File: src/rtl/rc4_phase_controller.sv
// Sequencer for one RC4 key-trial datapath: init -> shuffle -> decrypt, with S-memory muxing.
// Optional multi-key search is compiled in with `define RC4_KEY_SEARCH_EN.
module rc4_phase_controller #(
    parameter int KEY_WIDTH  = 24,
    parameter int ADDR_WIDTH = 8
) (
    input  logic                  CLOCK_50,
    input  logic                  reset,
    input  logic                  start,
    input  logic [KEY_WIDTH-1:0]  key_in,
    input  logic [KEY_WIDTH-1:0]  key_limit,
    input  logic                  init_done,
    input  logic                  shuffle_done,
    input  logic                  decrypt_done,
    input  logic                  decrypt_pass,
    output logic                  init_reset,
    output logic                  shuffle_reset,
    output logic                  decrypt_reset,
    input  logic [ADDR_WIDTH-1:0] init_addr,
    input  logic [7:0]            init_wdata,
    input  logic                  init_wren,
    input  logic [ADDR_WIDTH-1:0] shuf_addr,
    input  logic [7:0]            shuf_wdata,
    input  logic                  shuf_wren,
    input  logic [ADDR_WIDTH-1:0] dec_addr,
    input  logic [7:0]            dec_wdata,
    input  logic                  dec_wren,
    output logic [ADDR_WIDTH-1:0] s_addr,
    output logic [7:0]            s_wdata,
    output logic                  s_wren,
    output logic [KEY_WIDTH-1:0]  current_key,
    output logic                  busy,
    output logic                  key_found,
    output logic                  search_failed
);

    typedef enum logic [2:0] {
        S_IDLE,
        S_INIT_RUN,
        S_SHUFFLE_RUN,
        S_DECRYPT_RUN,
        S_NEXT_KEY,
        S_FOUND,
        S_FAILED
    } state_t;

    state_t state_q, state_d;
    logic   start_accept;

    assign start_accept = start &&
        (state_q == S_IDLE || state_q == S_FOUND || state_q == S_FAILED);

`ifdef RC4_KEY_SEARCH_EN
    logic [KEY_WIDTH-1:0] key_limit_q;
    logic                 key_at_limit;

    // >= also covers all-ones, so the key never wraps to zero
    assign key_at_limit = (current_key >= key_limit_q);
`else
    logic unused_key_limit;
    assign unused_key_limit = ^key_limit;
`endif

    always_ff @(posedge CLOCK_50) begin
        if (reset) begin
            state_q     <= S_IDLE;
            current_key <= '0;
`ifdef RC4_KEY_SEARCH_EN
            key_limit_q <= '0;
`endif
        end else begin
            state_q <= state_d;
            if (start_accept) begin
                current_key <= key_in;
`ifdef RC4_KEY_SEARCH_EN
                key_limit_q <= key_limit;
`endif
            end
`ifdef RC4_KEY_SEARCH_EN
            if (state_q == S_NEXT_KEY && !key_at_limit)
                current_key <= current_key + KEY_WIDTH'(1);
`endif
        end
    end

    always_comb begin
        state_d = state_q;
        unique case (state_q)
            S_IDLE, S_FOUND, S_FAILED:
                if (start) state_d = S_INIT_RUN;
            S_INIT_RUN:
                if (init_done) state_d = S_SHUFFLE_RUN;
            S_SHUFFLE_RUN:
                if (shuffle_done) state_d = S_DECRYPT_RUN;
            S_DECRYPT_RUN:
                if (decrypt_done) state_d = decrypt_pass ? S_FOUND : S_NEXT_KEY;
            S_NEXT_KEY: begin
`ifdef RC4_KEY_SEARCH_EN
                state_d = key_at_limit ? S_FAILED : S_INIT_RUN;
`else
                state_d = S_FAILED;
`endif
            end
            default:
                state_d = S_IDLE;
        endcase
    end

    // Result flags are the terminal states themselves: they hold until reset or the next start
    always_comb begin
        init_reset    = (state_q != S_INIT_RUN);
        shuffle_reset = (state_q != S_SHUFFLE_RUN);
        decrypt_reset = (state_q != S_DECRYPT_RUN);
        busy          = (state_q == S_INIT_RUN) || (state_q == S_SHUFFLE_RUN) ||
                        (state_q == S_DECRYPT_RUN) || (state_q == S_NEXT_KEY);
        key_found     = (state_q == S_FOUND);
        search_failed = (state_q == S_FAILED);
    end

    always_comb begin
        s_addr  = '0;
        s_wdata = '0;
        s_wren  = 1'b0;
        unique case (state_q)
            S_INIT_RUN: begin
                s_addr  = init_addr;
                s_wdata = init_wdata;
                s_wren  = init_wren;
            end
            S_SHUFFLE_RUN: begin
                s_addr  = shuf_addr;
                s_wdata = shuf_wdata;
                s_wren  = shuf_wren;
            end
            S_DECRYPT_RUN: begin
                s_addr  = dec_addr;
                s_wdata = dec_wdata;
                s_wren  = dec_wren;
            end
            default: ;
        endcase
    end

endmodule

File: config.mk
export PLATFORM = ihp-sg13g2
export DESIGN_NAME = rc4_phase_controller
export DESIGN_NICKNAME = d
export VERILOG_FILES = /design/src/rtl/rc4_phase_controller.sv
export SDC_FILE = /design/constraint.sdc
export NUM_CORES = 1
export LEC_CHECK = 0
export ABC_AREA = 1
export BUFFER_PORTS_ARGS = -buffer_cell sg13g2_buf_2
export CAP_MARGIN = 10
export CORE_MARGIN = 24
export CORE_UTILIZATION = 45
export CTS_CLUSTER_SIZE = 6
export DETAILED_ROUTE_END_ITERATION = 6
export GPL_TIMING_DRIVEN = 0
export PLACE_DENSITY = 0.87
export SLEW_MARGIN = 20
export SYNTH_ARGS = -nofsm -noshare
export SYNTH_HDL_FRONTEND = slang
export SYNTH_SLANG_ARGS = --single-unit
File: constraint.sdc
create_clock -name CLOCK_50 -period 2.49 [get_ports CLOCK_50]
set_clock_uncertainty 0.2 [all_clocks]
set_input_delay 0.1245 -clock CLOCK_50 [delete_from_list [all_inputs] [get_ports CLOCK_50]]
set_output_delay 0.1245 -clock CLOCK_50 [all_outputs]
set_load 0.005 [all_outputs]
File: ihp-sg13g2_excerpts/config.mk
# From ihp-sg13g2/config.mk (excerpt)
# A value set with ?= is a default, which the design's own settings replace.
export DONT_USE_CELLS += \
sg13g2_lgcp_1 \
sg13g2_sighold \
sg13g2_slgcp_1 \
sg13g2_dfrbp_2
export IO_PLACER_V ?= Metal2
export IO_PLACER_H ?= Metal3
export MIN_ROUTING_LAYER    ?= Metal2
export MAX_ROUTING_LAYER    ?= Metal5
File: ihp-sg13g2_excerpts/tech.lef
# From ihp-sg13g2/lef/sg13g2_tech.lef (excerpt)
LAYER Metal1
  TYPE ROUTING ;
  DIRECTION HORIZONTAL ;
  PITCH 0.42 ;
  WIDTH 0.16 ;
END Metal1
LAYER Metal2
  TYPE ROUTING ;
  DIRECTION VERTICAL ;
  PITCH 0.48 ;
  WIDTH 0.20 ;
END Metal2
LAYER Metal3
  TYPE ROUTING ;
  DIRECTION HORIZONTAL ;
  PITCH 0.42 ;
  WIDTH 0.20 ;
END Metal3
LAYER Metal4
  TYPE ROUTING ;
  DIRECTION VERTICAL ;
  PITCH 0.48 ;
  WIDTH 0.20 ;
END Metal4
LAYER Metal5
  TYPE ROUTING ;
  DIRECTION HORIZONTAL ;
  PITCH 0.42 ;
  WIDTH 0.20 ;
END Metal5
# From ihp-sg13g2/lef/sg13g2_stdcell.lef (excerpt)
SITE CoreSite
  CLASS CORE ;
  SIZE 0.48 BY 3.78 ;
END CoreSite
File: ihp-sg13g2_excerpts/setRC.tcl
# From ihp-sg13g2/setRC.tcl (excerpt)
# kohm/um and pF/um, for estimates until the routed wires are extracted.
set_layer_rc -layer Metal2 -resistance 2.53519E-03 -capacitance 1.69121E-04
set_layer_rc -layer Metal3 -resistance 1.54329E-03 -capacitance 1.82832E-04
set_layer_rc -layer Metal4 -resistance 6.31424E-04 -capacitance 1.66454E-04
set_layer_rc -layer Metal5 -resistance 6.84051E-04 -capacitance 8.57431E-05
set_wire_rc -signal -resistance 2.07259E-03 -capacitance 1.73072E-04
set_wire_rc -clock -resistance 2.48603E-03 -capacitance 1.44812E-04
File: ihp-sg13g2_excerpts/cells.lib
/* Parts of the Liberty data used for synthesis and timing (excerpt, values as in the source). It
   holds, for a selection of cell families, the type with the most total area after synthesis of run
   1. Some cells of the worst setup path after layout of run 1 are included. Delay tables are given
   for some arcs of that path, cut to the rows and columns near its slews and loads. Other cells,
   attributes and tables are omitted. */
/* ihp-sg13g2/lib/sg13g2_stdcell_typ_1p20V_25C.lib */
library (sg13g2_stdcell_typ_1p20V_25C) {
  delay_model : table_lookup;
  capacitive_load_unit (1,pf);
  leakage_power_unit : "1pW";
  time_unit : "1ns";
  voltage_unit : "1V";
  nom_temperature : 25;
  nom_voltage : 1.2;
  operating_conditions (sg13g2_stdcell_typ_1p20V_25C) {
    process : 1;
    temperature : 25;
    voltage : 1.2;
  }
  lu_table_template (TIMING_DELAY_7x7ds1) {
    variable_1 : input_net_transition;
    variable_2 : total_output_net_capacitance;
  }
  cell (sg13g2_a21oi_2) {
    area : 14.5152;
    cell_leakage_power : 228.946;
    pin (Y) {
      direction : "output";
      function : "!((A1*A2)+B1)";
      max_capacitance : 0.6;
      timing () {
        related_pin : "A2";
        timing_sense : negative_unate;
        timing_type : combinational;
        cell_fall (TIMING_DELAY_7x7ds1) {
          index_1 ("0.174, 0.3294, 0.6408");
          index_2 ("0.001, 0.0468, 0.078");
          values ( \
            "0.0866366, 0.20758, 0.274904", \
            "0.11129, 0.26087, 0.336004", \
            "0.144108, 0.344108, 0.436008" \
          );
        }
      }
    }
    pin (A1) {
      direction : "input";
      capacitance : 0.00581304;
    }
    pin (A2) {
      direction : "input";
      capacitance : 0.00608028;
    }
    pin (B1) {
      direction : "input";
      capacitance : 0.00564011;
    }
  }
  cell (sg13g2_buf_8) {
    area : 23.5872;
    pin (X) {
      direction : "output";
      function : "A";
      max_capacitance : 2.4;
      timing () {
        related_pin : "A";
        timing_sense : positive_unate;
        timing_type : combinational;
        cell_rise (TIMING_DELAY_7x7ds1) {
          index_1 ("0.0186, 0.0966");
          index_2 ("0.001, 0.1872");
          values ( \
            "0.0558704, 0.128711", \
            "0.0936785, 0.167695" \
          );
        }
      }
    }
    pin (A) {
      direction : "input";
      capacitance : 0.00856578;
    }
  }
  cell (sg13g2_dfrbpq_1) {
    area : 48.9888;
    cell_leakage_power : 510.516;
    pin (Q) {
      direction : "output";
      function : "IQ";
      max_capacitance : 0.3;
      timing () {
        related_pin : "CLK";
        timing_sense : non_unate;
        timing_type : rising_edge;
        cell_rise (TIMING_DELAY_7x7ds1) {
          index_1 ("0.0186, 0.0966");
          index_2 ("0.0234, 0.039, 0.0648");
          values ( \
            "0.221556, 0.264872, 0.336742", \
            "0.259702, 0.303134, 0.374646" \
          );
        }
      }
    }
    pin (CLK) {
      direction : "input";
      capacitance : 0.00276968;
    }
    pin (D) {
      direction : "input";
      capacitance : 0.00141962;
    }
    pin (RESET_B) {
      direction : "input";
      capacitance : 0.00508666;
    }
    ff (IQ,IQN) {
      clear : "RESET_B'";
      clocked_on : "CLK";
      next_state : "D";
    }
  }
  cell (sg13g2_inv_4) {
    area : 10.8864;
    pin (Y) {
      direction : "output";
      function : "!(A)";
      max_capacitance : 1.2;
      timing () {
        related_pin : "A";
        timing_sense : negative_unate;
        timing_type : combinational;
        cell_fall (TIMING_DELAY_7x7ds1) {
          index_1 ("0.0966, 0.174, 0.3294");
          index_2 ("0.001, 0.0936");
          values ( \
            "0.0319803, 0.117677", \
            "0.0399339, 0.151627", \
            "0.0498548, 0.202455" \
          );
        }
      }
    }
    pin (A) {
      direction : "input";
      capacitance : 0.0112211;
    }
  }
  cell (sg13g2_nand2_1) {
    area : 7.2576;
    cell_leakage_power : 81.2456;
    pin (Y) {
      direction : "output";
      function : "!(A*B)";
      max_capacitance : 0.3;
    }
    pin (A) {
      direction : "input";
      capacitance : 0.00288593;
    }
    pin (B) {
      direction : "input";
      capacitance : 0.00297812;
    }
  }
  cell (sg13g2_nand3_1) {
    area : 9.072;
    pin (Y) {
      direction : "output";
      function : "!(A*B*C)";
      max_capacitance : 0.3;
      timing () {
        related_pin : "A";
        timing_sense : negative_unate;
        timing_type : combinational;
        cell_fall (TIMING_DELAY_7x7ds1) {
          index_1 ("0.0186, 0.0966");
          index_2 ("0.001, 0.0234, 0.039");
          values ( \
            "0.0439296, 0.180243, 0.273306", \
            "0.0694206, 0.217081, 0.310674" \
          );
        }
      }
    }
    pin (A) {
      direction : "input";
      capacitance : 0.00287977;
    }
    pin (B) {
      direction : "input";
      capacitance : 0.00300949;
    }
    pin (C) {
      direction : "input";
      capacitance : 0.00297917;
    }
  }
}
# Yosys cells after proc, flatten, opt, wreduce, memory -nomap -nowiden
# Index checks and enable logic that the tools add are counted.
# word_totals
regBits	27
elab_cells	33
out_inout_bits	47
# op_classes
eq_ne	13
muxes	9
n_reduce_logical	9
# op_table
op	n
8-bit case mux with 3 select lines	2
3-bit case mux with 5 select lines	1
3-bit two-way mux	4
3-bit == test, second input constant	3
2-bit inequality test, second input constant	4
3-bit by 2-bit == test with 1-bit output, second input constant	2
3-bit by 2-bit inequality test with 1-bit output, second input constant	2
1-bit logical OR	5
4-bit AND reduction	1
3-bit by 1-bit == test with 1-bit output, second input constant	1
3-bit zero test	1
3-bit by 1-bit inequality test with 1-bit output, second input constant	1
1-bit case mux with 3 select lines	1
3-bit OR reduction	1
1-bit logical AND	1
1-bit two-way mux	1

# Longest topological paths before layout
# Gate-level depths: netlist of run 1.
# logic_depth
ltp_word	4
ltp_mapped	9
depth_no_buf	9

# Worst setup path after synthesis of run 1
# OpenSTA, ideal clock, no wires.
# synth_timing
kind	register to register
startpoint	register state_q[0]
endpoint	register current_key[0]
setup_slack_ns	1.401
stages_incl_launch_ff	7
synth_period_minus_slack_ns	1.089
n_path_buf	1
required_ns	2.167
t_arrival_ns	0.766
path_cell_list	dfrbpq_1 > nand3_1 > nand3_1 > nand2_2 > buf_4 > o21ai_1 > a21oi_2
# synth_between
elab_chain_cells	4
# synth_rtl
element	line_no	rtl
start: declaration	47	state_t state_q, state_d;
start signal: assignment	72	state_q <= state_d;
3-bit == test or 3-bit zero test (tied branches)	51	(state_q == S_IDLE || state_q == S_FOUND || state_q == S_FAILED);
1-bit logical OR	51	
1-bit logical OR (*)	51	
1-bit logical AND (*)	50	assign start_accept = start &&
end signal: assignment	74	current_key <= key_in;
end: declaration	31	output logic [KEY_WIDTH-1:0] current_key,
# Every way passes the cells marked *; elsewhere a longest branch is shown, timed or not.
# A chain may end at the register's enable or synchronous reset.

# Final worst setup path of run 1
# layout_timing
startpoint	register state_q[0]
endpoint	register current_key[5]
# Same word-level chain as after synthesis.

# Cells and area after synthesis of run 1, for the excerpt's cell types
# synth_cell_usage
cell_type	n	total_area_um2
dfrbpq_1	27	1322.7
nand2_1	63	457.2
a21oi_2	20	290.3
nand3_1	22	199.6
buf_8	2	47.2
inv_4	1	10.9
other types (15)	90	811.0
total	225	3138.9

# Slew, load and delay along the final worst setup path of run 1
# Extracted parasitics: loads include the wires, and delays are computed at the effective capacitance, not at the whole load.
# layout_launch
kind	register to register
launch_clock_arrival_ns	0.1887
# layout_arcs
cell_type	arc	edge_in_out	wire_delay_in_ns	input_transition_ns	fanout	output_load_pF	arc_delay_ns	t_out_ns
dfrbpq_1	CLK -> Q	rise -> rise	0.0000	0.0437	6	0.0387	0.2760	0.4648
inv_4	A -> Y	rise -> fall	0.0004	0.1620	5	0.0219	0.0630	0.5282
nand3_1	A -> Y	fall -> rise	0.0001	0.0442	2	0.0068	0.0515	0.5797
nand3_1	A -> Y	rise -> fall	0.0000	0.0579	3	0.0198	0.1760	0.7558
nand2_2	A -> Y	fall -> rise	0.0004	0.1835	3	0.0184	0.0933	0.8494
buf_8	A -> X	rise -> rise	0.0001	0.0743	3	0.0176	0.0894	0.9389
buf_1	A -> X	rise -> rise	0.0000	0.0247	8	0.0707	0.2493	1.1883
buf_16	A -> X	rise -> rise	0.0007	0.2913	3	0.0229	0.1495	1.3385
buf_1	A -> X	rise -> rise	0.0000	0.0328	8	0.0644	0.2355	1.5740
a21oi_2	A2 -> Y	rise -> fall	0.0008	0.2660	1	0.0082	0.1230	1.6978
# layout_capture
t_arrival_ns	1.6979
required_ns	2.3562
setup_slack_ns	0.6583

==> impl_metrics.py, run 1 <==
metrics = {
    "outcome": {
        "status": "finished clean",
    },
    "sta": {
        "fin_ws_ns": 0.658,
        "rsz0062_at_grt": "no",
        "clock.fmax_mhz": 546,
        "timing_hold_violations_final": 0,
        "max_slew_margin": 0.884,
        "tns_ns": 0,
        "worst_pin_slew_ns": 0.291,
        "finalMaxSlewViolations": 0,
        "setup_violations": 0,
        "drv_fanout": 0,
        "period_share": 0.736,
        "period_minus_slack_ns": 1.83,
    },
    "hold_path": {
        "holdCritPathClass": "in2reg",
    },
    "clocking": {
        "cts_tree": "done",
        "cts_sinks": 27,
        "clk_pin_slew_worst_paths_ns": 0.05,
        "cts_max_level": 2,
        "root_buffer": "buf_4",
        "clk_path_buf_depth": 2,
        "numCtsBuffers": 5,
        "cts_setup_buffers": 0,
        "cts_resized": 0,
        "clk_latency_ns": 0.19,
    },
    "synthesis": {
        "ys_ff_latch": 27,
        "yosysWarnings": 1,
        "yosysSeqAreaShare": 0.421,
        "ys_types": 21,
        "avgSynthCellArea_um2": 14.0,
        "netlist_instances": 225,
        "syn_area_um2": 3140,
    },
    "floorplan": {
        "ios": 153,
        "die_h_um": 132,
        "taps": 0,
        "die_area_um2": 17300,
        "fp.coreArea_um2": 6630,
        "initial_core_util": 0.473,
        "num_rows": 21,
        "dieWidth_um": 132,
    },
    "setup_path": {
        "end_kind": "flip-flop",
        "worstPathRequired_ns": 2.36,
        "crit_fanout": 8,
        "cp-start-kind": "flip-flop",
        "critPathKind": "reg2reg",
        "crit_arrival_ns": 1.70,
    },
    "layout": {
        "diodes": 0,
        "nets": 531,
        "drive_gt1_frac": 0.410,
        "fill_cells": 310,
        "syn_to_final_growth_pct": 61.7,
        "regArea_um2": 1320,
        "multiInputGateArea_um2": 1370,
    },
    "detailed_routing": {
        "avgRoutedWirePerCell_um": 24.6,
        "vias": 2094,
        "viasPerCell": 4.94,
        "postRouteAntennaNets": 0,
        "drcViolationCount": 0,
        "drt_iter0_drc": 106,
        "drt-total-wl_um": 10400,
        "dr.pass1.iters": 4,
    },
    "placed_design": {
        "place_ws_ns": 0.699,
        "post-dp-hpwl_um": 8390,
        "io_buffers": 128,
        "gp_congestion": 0.630,
    },
    "global_routing": {
        "first_global_vias": 2073,
        "grt_pass1_wl_um": 15100,
        "grt_max_degree": 9,
        "overflow": 0,
        "gr-usage-all-layers": 0.0788,
        "antenna_found_initial": 0,
    },
    "power_and_ir_drop": {
        "p_total_mw": 1.95,
        "powerDensity_nw_per_um2": 384,
        "p_leak_nw": 139,
        "irDropWorstVdd_uv": 3460,
    },
    "run": {
        "maxCapViolCount": 0,
    },
}
metrics by stage:
stage	std cells	util	area, um2	hold WS [ns]
global placement	379	0.677	4490	0.0750
finish	424	0.766	5080	0.0275
floorplan	251	-	3330	0.0643
CTS	424	0.766	5080	0.0264
global route	424	0.766	5080	0.0273
detailed placement	393	0.692	4590	0.0811
per-layer routing:
metal | vias to the layer above | wire length [um] | GRT usage
Metal1 | 1112 | - | -
Metal5 | - | 0 | 0
Metal2 | 954 | 5500 | 0.196
Metal3 | 28 | 4830 | 0.127
Metal4 | 0 | 81 | 0
cells by family (layout without fill, tap and decap cells):
| logic type | Yosys count | in the layout | synth area share |
|---|---|---|---|
| buffers and inverters | 47 | 220 | 0.139 |
| AOI/OAI and AO/OA | 50 | 50 | 0.179 |
| and+or+nand+nor | 100 | 100 | 0.258 |
| DFF | 27 | 27 | 0.421 |
| other | 1 | 27 | 0.00231 |
area by class of cell:
cell class / count / area share
Multi-Input combinational cell: 150 / 0.271
Tie cell: 27 / 0.0386
Timing Repair Buffer: 167 / 0.329
Sequential cell: 27 / 0.261
Buffer: 11 / 0.0450
Clock inverter: 1 / 0.00107
Inverter: 36 / 0.0407
Clock buffer: 5 / 0.0143
cell usage after synthesis:
library cell  count  area share
a21oi_1           5       0.014
a21oi_2          20       0.092
buf_16            2       0.029
buf_2             2      0.0058
buf_4             5       0.023
buf_8             2       0.015
dfrbpq_1         27        0.42
inv_1            32       0.055
inv_2             3      0.0069
inv_4             1      0.0035
nand2_1          63        0.15
nand2_2           3       0.010
nand3_1          22       0.064
nand3b_1          1      0.0040
nor2_1            4      0.0092
nor2_2            1      0.0035
nor2b_1           3      0.0087
nor3_1            1      0.0029
nor3_2            2       0.010
o21ai_1          25       0.072
tiehi             1      0.0023
sequential cells by signal (all words and copies together) (netlist names):
signal / flops
state_q: 3
current_key: 24
what timing repair did:
item / 4_1_cts / 5_1_grt
hold buffers: 25 / 0
setup endpoints to repair: 0 / 0
endpoints found under the hold margin: 24 / 0
where the power goes:
group | internal, mW | switching [mW]
Sequential | 0.790 | 0.0637
Combinational | 0.459 | 0.471
Clock | 0.0755 | 0.0888
Total | 1.32 | 0.623
path summary, 6_finish.rpt:
| path | startpoint | endpoint | slack, ns | cells past startpoint |
|---|---|---|---|---|
| setup reg to reg | state_q[0]$_SDFFE_PP0P_ | current_key[5]$_SDFFE_PP0P_ | 0.66 | 9 |
| setup / recovery | state_q[0]$_SDFFE_PP0P_ | current_key[5]$_SDFFE_PP0P_ | 0.66 | 9 |
| hold reg to reg | current_key[12]$_SDFFE_PP0P_ | current_key[12]$_SDFFE_PP0P_ | 0.09 | 2 |
| hold / removal | start | current_key[13]$_SDFFE_PP0P_ | 0.03 | 4 |
worst max-delay path, cell delays in order (launching register included):
cell and delay (ns):
dfrbpq_1 0.28, inv_4 0.06, nand3_1 0.05, nand3_1 0.18
nand2_2 0.09, buf_8 0.09, buf_1 0.25, buf_16 0.15
buf_1 0.24, a21oi_2 0.12
cell usage in the layout (no fill, tap or decap), types with 4 or more instances in the layout:
master / Yosys / final
inv_1: 32 / 33
tiehi: 1 / 27
nor2_1: 4 / 4
buf_2: 2 / 130
dlygate4sd3_1: 0 / 25
dfrbpq_1: 27 / 27
buf_1: 0 / 14
a21oi_1: 5 / 5
nand2_1: 63 / 63
a21oi_2: 20 / 20
o21ai_1: 25 / 25
buf_4: 5 / 10
nand3_1: 22 / 22
Note: power is estimated with default switching activity, not from simulation.
==> run 2, diff against run 1 <==
--- a/config.mk
+++ b/config.mk
@@ -9,11 +9,11 @@
 export BUFFER_PORTS_ARGS = -buffer_cell sg13g2_buf_2
 export CAP_MARGIN = 10
 export CORE_MARGIN = 24
-export CORE_UTILIZATION = 45
+export CORE_UTILIZATION = 42
 export CTS_CLUSTER_SIZE = 6
 export DETAILED_ROUTE_END_ITERATION = 6
 export GPL_TIMING_DRIVEN = 0
-export PLACE_DENSITY = 0.87
+export PLACE_DENSITY = 0.82
 export SLEW_MARGIN = 20
 export SYNTH_ARGS = -nofsm -noshare
 export SYNTH_HDL_FRONTEND = slang
==> constraint.sdc (replaced) <==
create_clock -name CLOCK_50 -period 1.8 [get_ports CLOCK_50]
set_clock_uncertainty 0.2 [all_clocks]
set_input_delay 0.09 -clock CLOCK_50 [delete_from_list [all_inputs] [get_ports CLOCK_50]]
set_output_delay 0.09 -clock CLOCK_50 [all_outputs]
set_load 0.005 [all_outputs]
==> run 2 against run 1 <==
Flip-flop and latch count stayed put. Global-route usage is 0.48 points lower. Sequential share of layout area hardly changed. Critical path depth stayed put. Hold slack worse by 0.019 ns. Die area is 4.5% higher. Non-clock buffer count stayed put. Via count is 2.0% lower. Final area is 0.14% higher. Core utilization is 5.8 points lower. Cell count stayed put. Critical endpoint unchanged. Largest cell class unchanged. Highest routed layer unchanged.
==> impl_metrics.py, run 2 (synthesized netlist as in run 1, its figures left out) <==
metrics = {
    "sta": {
        "period_minus_slack_ns": 1.69,
        "clock.fmax_mhz": 592,
        "timing_hold_violations_final": 0,
        "worst_pin_slew_ns": 0.265,
        "tns_ns": 0,
        "period_share": 0.938,
        "max_slew_margin": 0.894,
        "fin_ws_ns": 0.111,
        "drv_fanout": 0,
        "setup_violations": 0,
        "rsz0062_at_grt": "no",
        "finalMaxSlewViolations": 0,
    },
    "global_routing": {
        "overflow": 0,
        "grt_pass1_wl_um": 14500,
        "grt_max_degree": 9,
        "gr-usage-all-layers": 0.0740,
        "first_global_vias": 2070,
        "antenna_found_initial": 0,
    },
    "floorplan": {
        "taps": 0,
        "die_area_um2": 18100,
        "num_rows": 22,
        "die_h_um": 134,
        "dieWidth_um": 134,
        "fp.coreArea_um2": 7190,
        "ios": 153,
        "initial_core_util": 0.437,
    },
    "detailed_routing": {
        "metal2_length_um": 4960,
        "vias": 2053,
        "drt-total-wl_um": 10200,
        "avgRoutedWirePerCell_um": 23.9,
        "drcViolationCount": 0,
        "wl_metal3_um": 4970,
        "highest_layer": "Metal4",
        "postRouteAntennaNets": 0,
        "dr_wl_metal4_um": 217,
        "dr.pass1.iters": 5,
        "viasPerCell": 4.84,
        "drt_iter0_drc": 116,
    },
    "clocking": {
        "root_buffer": "buf_4",
        "cts_sinks": 27,
        "cts_tree": "done",
        "clk_pin_slew_worst_paths_ns": 0.05,
        "cts_max_level": 2,
        "clk_path_buf_depth": 2,
        "cts_setup_buffers": 0,
        "numCtsBuffers": 5,
        "clk_latency_ns": 0.19,
    },
    "setup_path": {
        "critPathKind": "reg2reg",
        "r2r_start": "state_q[0]$_SDFFE_PP0P_",
        "crit_arrival_ns": 1.55,
        "r2r-end": "current_key[5]$_SDFFE_PP0P_",
        "crit_fanout": 8,
        "cp-start-kind": "flip-flop",
        "rrSetupSlack_ns": 0.11,
        "rr_worst_depth": 9,
        "worstPathRequired_ns": 1.66,
        "end_kind": "flip-flop",
        "critical_path.startpoint": "state_q[0]$_SDFFE_PP0P_",
    },
    "layout": {
        "largest_register": "current_key",
        "finalInstanceArea_um2": 5080,
        "diodes": 0,
        "syn_to_final_growth_pct": 62.0,
        "nets": 531,
        "largest_register_ffs": 24,
        "finalCoreUtilization": 0.708,
        "final_cell_mix": "buf_2 (134), nand2_1 (63), inv_1 (33)",
        "drive_gt1_frac": 0.420,
        "reg_top3": "current_key x24, state_q x3",
        "final_common_cell": "buf_2",
    },
    "hold_path": {
        "holdPathStages": 4,
        "holdCritPathClass": "in2reg",
        "hp-start": "start",
        "hold_end": "current_key[13]$_SDFFE_PP0P_",
    },
    "placed_design": {
        "gp_congestion": 0.643,
        "io_buffers": 128,
        "place_ws_ns": 0.0194,
        "dpl_cell_area_um2": 4590,
        "post-dp-hpwl_um": 8360,
    },
    "outcome": {
        "status": "finished clean",
    },
    "power_and_ir_drop": {
        "p_total_mw": 2.68,
        "p_leak_nw": 176,
        "powerDensity_nw_per_um2": 527,
        "irDropWorstVdd_uv": 5350,
    },
    "run": {
        "maxCapViolCount": 0,
    },
}
==> run 2: changes by cell type in the layout (fill, tap and decap cells not counted) <==
| cell | before | now |
|---|---|---|
| buf_2 | 130 | 134 |
| buf_1 | 14 | 10 |
==> run 2: how the worst max path moves through the flow <==
stage / end / slack (ns) / cells after the start
after detailed placement: current_key[19]$_SDFFE_PP0P_ / 0.02 / 9
after CTS: current_key[19]$_SDFFE_PP0P_ / 0.008 / 9
after global placement: s_addr[3] / 0.54 / 6
after floorplan: current_key[0]$_SDFFE_PP0P_ / 0.71 / 6
after global routing: s_wdata[7] / 0.00006 / 8
final: current_key[5]$_SDFFE_PP0P_ / 0.11 / 9
==> run 2: area by class of cell <==
class / count / area [um2]
Buffer: 11 / 229
Clock buffer: 5 / 72.6
Clock inverter: 1 / 5.44
Fill cell: 349 / 2100
Inverter: 36 / 207
Multi-Input combinational cell: 150 / 1370
Sequential cell: 27 / 1320
Tie cell: 27 / 196
Timing Repair Buffer: 167 / 1680
==> run 2: per-stage QoR <==
step / instances / hold WS, ns
detailed placement: 393 / 0.0842
global route: 424 / 0.0134
floorplan: 251 / 0.0298
finish: 424 / 0.00804
CTS: 424 / 0.00390
global placement: 379 / 0.0771
==> run 2: metal layers <==
layer,GRT usage,up-vias
Metal1,-,1109
Metal2,0.178,902
Metal4,0,0
Metal5,0,-
Metal3,0.124,42
==> run 2: timing repair <==
item	4_1_cts	5_1_grt
endpoints found under the setup margin	0	27
endpoints found under the hold margin	24	0
gates resized for setup	0	4
hold buffers	25	0
==> run 2: worst max-delay path: stages (launching register included) <==
cell	delay (ns)
dfrbpq_1	0.27
inv_4	0.06
nand3_1	0.05
nand3_1	0.17
nand2_2	0.09
buf_8	0.09
buf_2	0.15
buf_16	0.11
buf_1	0.23
a21oi_2	0.13
==> run 2: power breakdown <==
part,switching (mW),internal [mW]
combinational,0.638,0.638
sequential,0.0832,1.09
clock,0.120,0.104
total,0.841,1.84
==> run 3, diff against run 2 <==
--- a/config.mk
+++ b/config.mk
@@ -5,11 +5,10 @@
 export SDC_FILE = /design/constraint.sdc
 export NUM_CORES = 1
 export LEC_CHECK = 0
-export ABC_AREA = 1
 export BUFFER_PORTS_ARGS = -buffer_cell sg13g2_buf_2
 export CAP_MARGIN = 10
 export CORE_MARGIN = 24
-export CORE_UTILIZATION = 42
+export CORE_UTILIZATION = 44
 export CTS_CLUSTER_SIZE = 6
 export DETAILED_ROUTE_END_ITERATION = 6
 export GPL_TIMING_DRIVEN = 0
==> run 3 against run 2 <==
Final area up 12%. Total power down 36%. Clock power up 3%. Synthesized cell count up 15%. Largest power group is now registers. Critical endpoint is now current_key[8]$_SDFFE_PP0P_. Fmax down 0.52%. Cell count up 12%.
==> impl_metrics.py, run 3 <==
metrics = {
    "sta": {
        "period_share": 0.943,
        "tns_ns": 0,
        "max_slew_margin": 0.910,
        "rsz0062_at_grt": "no",
        "worst_pin_slew_ns": 0.225,
        "finalMaxSlewViolations": 0,
        "timing_hold_violations_final": 0,
        "setup_violations": 0,
        "drv_fanout": 0,
        "clock.fmax_mhz": 589,
        "fin_ws_ns": 0.103,
        "period_minus_slack_ns": 1.70,
        "whs_ns": 0.117,
    },
    "placed_design": {
        "io_buffers": 127,
        "place_ws_ns": -0.00835,
        "gp_congestion": 0.633,
        "placedCellCount": 434,
        "post-dp-hpwl_um": 9930,
    },
    "layout": {
        "final_common_cell": "buf_2",
        "reg_top3": "current_key x24, state_q x3",
        "diodes": 0,
        "syn_to_final_growth_pct": 58.1,
        "final_cell_mix": "buf_2 (134), inv_1 (51), nor2_1 (47)",
        "largest_register_ffs": 24,
        "fin_cells": 473,
        "fill_cells": 392,
        "nets": 580,
        "largest_register": "current_key",
        "drive_gt1_frac": 0.309,
        "finalCoreUtilization": 0.728,
    },
    "floorplan": {
        "ios": 153,
        "taps": 0,
        "fp.coreArea_um2": 7850,
        "num_rows": 23,
        "die_h_um": 139,
        "dieWidth_um": 139,
        "initial_core_util": 0.461,
        "die_area_um2": 19200,
    },
    "synthesis": {
        "netlist_instances": 259,
        "avgSynthCellArea_um2": 14.0,
        "yosysWarnings": 1,
        "synth_comb_area_leader": "compound AO/OA/AOI/OAI gates",
        "ys_ff_latch": 27,
        "ys_types": 22,
        "synth_xor_area_frac": 0.00803,
        "synth_top_area_frac": 0.366,
        "synth-compound-area-share": 0.264,
        "yosysSeqAreaShare": 0.366,
        "synthTopCellsByCount": "inv_1 (50), nor2_1 (47), dfrbpq_1 (27)",
        "yosysMostFrequentCell": "inv_1",
        "syn_area_um2": 3620,
        "yosys.area_share.simple": 0.125,
        "synthMuxAreaShare": 0.0903,
        "ys.flop_type": "dfrbpq_1",
        "synthTopCellsByArea": "dfrbpq_1 (37%), a221oi_1 (9.6%), nor2_1 (9.4%)",
        "synth_top_area_cell": "dfrbpq_1",
    },
    "setup_path": {
        "crit_arrival_ns": 1.53,
        "end_kind": "flip-flop",
        "worstPathRequired_ns": 1.63,
        "critPathKind": "reg2reg",
        "crit_top_cell": "buf_2",
        "worst_path_max_delay_cell": "a221oi_1",
        "crit_fanout": 8,
        "worstPathCellList": "buf_8, buf_2, nand2b_1, buf_4, buf_2, xnor2_1, and2_1, buf_4, buf_8, buf_2, a221oi_1",
        "cp-start-kind": "flip-flop",
        "crit_family": "buffers and inverters",
        "path_buf_inv": 7,
        "critical_path.max_stage_delay_ns": 0.20,
    },
    "clocking": {
        "cts_max_level": 2,
        "clk_pin_slew_worst_paths_ns": 0.05,
        "cts_sinks": 27,
        "clk_path_buf_depth": 2,
        "clk_latency_ns": 0.19,
        "root_buffer": "buf_4",
        "cts_tree": "done",
        "numCtsBuffers": 5,
    },
    "detailed_routing": {
        "drt-total-wl_um": 12400,
        "viasPerCell": 5.30,
        "dr.pass1.iters": 5,
        "vias": 2507,
        "drcViolationCount": 0,
        "avgRoutedWirePerCell_um": 26.2,
        "drt_iter0_drc": 168,
        "postRouteAntennaNets": 0,
    },
    "global_routing": {
        "overflow": 0,
        "antenna_found_initial": 0,
        "gr-usage-all-layers": 0.0835,
        "first_global_vias": 2426,
        "grt_max_degree": 9,
        "grt_pass1_wl_um": 17900,
    },
    "power_and_ir_drop": {
        "pwr-share-comb": 0.321,
        "netSwitchingFraction": 0.240,
        "p_sw_mw": 0.410,
        "p_int_mw": 1.30,
        "power_frac_clock": 0.135,
        "p_leak_nw": 173,
        "irDropWorstVdd_uv": 3660,
        "p_seq_frac": 0.544,
        "powerDensity_nw_per_um2": 299,
    },
    "hold_path": {
        "holdCritPathClass": "reg2reg",
    },
    "outcome": {
        "status": "finished clean",
    },
    "run": {
        "maxCapViolCount": 0,
    },
}
run 3: cell count changes after synthesis, sizes merged, moves of 14 or more:
| cell | before | now |
|---|---|---|
| a22oi | 0 | 18 |
| a21oi | 25 | 5 |
| mux2 | 0 | 18 |
| a221oi | 0 | 24 |
| o21ai | 25 | 4 |
| nand2 | 66 | 5 |
| nand3 | 22 | 1 |
| inv | 36 | 50 |
| nor2 | 5 | 47 |
| a21o | 0 | 26 |
run 3: area by class of cell:
class	instances	area [um2]	area share
Sequential cell	27	1320	0.231
Tie cell	27	196	0.0343
Clock inverter	1	5.44	0.000952
Clock buffer	5	72.6	0.0127
Inverter	50	272	0.0476
Multi-Input combinational cell	157	1770	0.309
Timing Repair Buffer	182	1830	0.321
Buffer	24	249	0.0435
run 3: cell families after synthesis:
family,after synthesis
compound gates,77
buf+inv,74
simple gates,60
flops,27
mux,18
xor+xnor,2
other cells,1
run 3: per-layer routing:
layer   up-vias  GRT usage  routed length [um]
Metal1     1298          -                   -
Metal2     1126      0.213                6560
Metal3       81      0.128                5360
Metal4        2    0.00358                 468
Metal5        -          0                   0
run 3: through the flow:
| step | area, um2 | total power [mW] |
|---|---|---|
| 6_report | 5720 | 1.71 |
| 5_1_grt | 5720 | 1.79 |
| 4_1_cts | 5690 | 1.70 |
| 3_5_place_dp | 5120 | 1.43 |
| 3_3_place_gp | 4960 | 1.39 |
| 2_1_floorplan | 3800 | 1.19 |
run 3: power groups by stage:
stage / clock network [mW] / registers (mW) / logic, mW
finish: 0.231 / 0.930 / 0.548
global route: 0.257 / 0.935 / 0.597
CTS: 0.238 / 0.930 / 0.536
detailed placement: 0 / 0.941 / 0.491
global placement: 0 / 0.937 / 0.457
floorplan: 0 / 0.936 / 0.256
run 3: what timing repair did:
item / in CTS / in global routing
setup buffers: 0 / 3
endpoints found under the hold margin: 27 / 0
pin swaps: 0 / 1
gates resized for setup: 2 / 3
hold buffers: 30 / 0
setup endpoints to repair: 10 / 30
run 3: final timing paths:
kind                                      from                      endpoint  slack [ns]  cells past startpoint
setup reg to reg       state_q[1]$_SDFFE_PP0P_   current_key[8]$_SDFFE_PP0P_        0.10                     11
setup / recovery       state_q[1]$_SDFFE_PP0P_   current_key[8]$_SDFFE_PP0P_        0.10                     11
hold reg to reg   current_key[20]$_SDFFE_PP0P_  current_key[20]$_SDFFE_PP0P_        0.12                      2
hold / removal    current_key[20]$_SDFFE_PP0P_  current_key[20]$_SDFFE_PP0P_        0.12                      2
run 3: worst register-to-register path, stage by stage, from the launching register on:
cell,delay [ns]
dfrbpq_1,0.19
buf_8,0.08
buf_2,0.11
nand2b_1,0.10
buf_4,0.08
buf_2,0.11
xnor2_1,0.10
and2_1,0.08
buf_4,0.09
buf_8,0.08
buf_2,0.12
a221oi_1,0.20
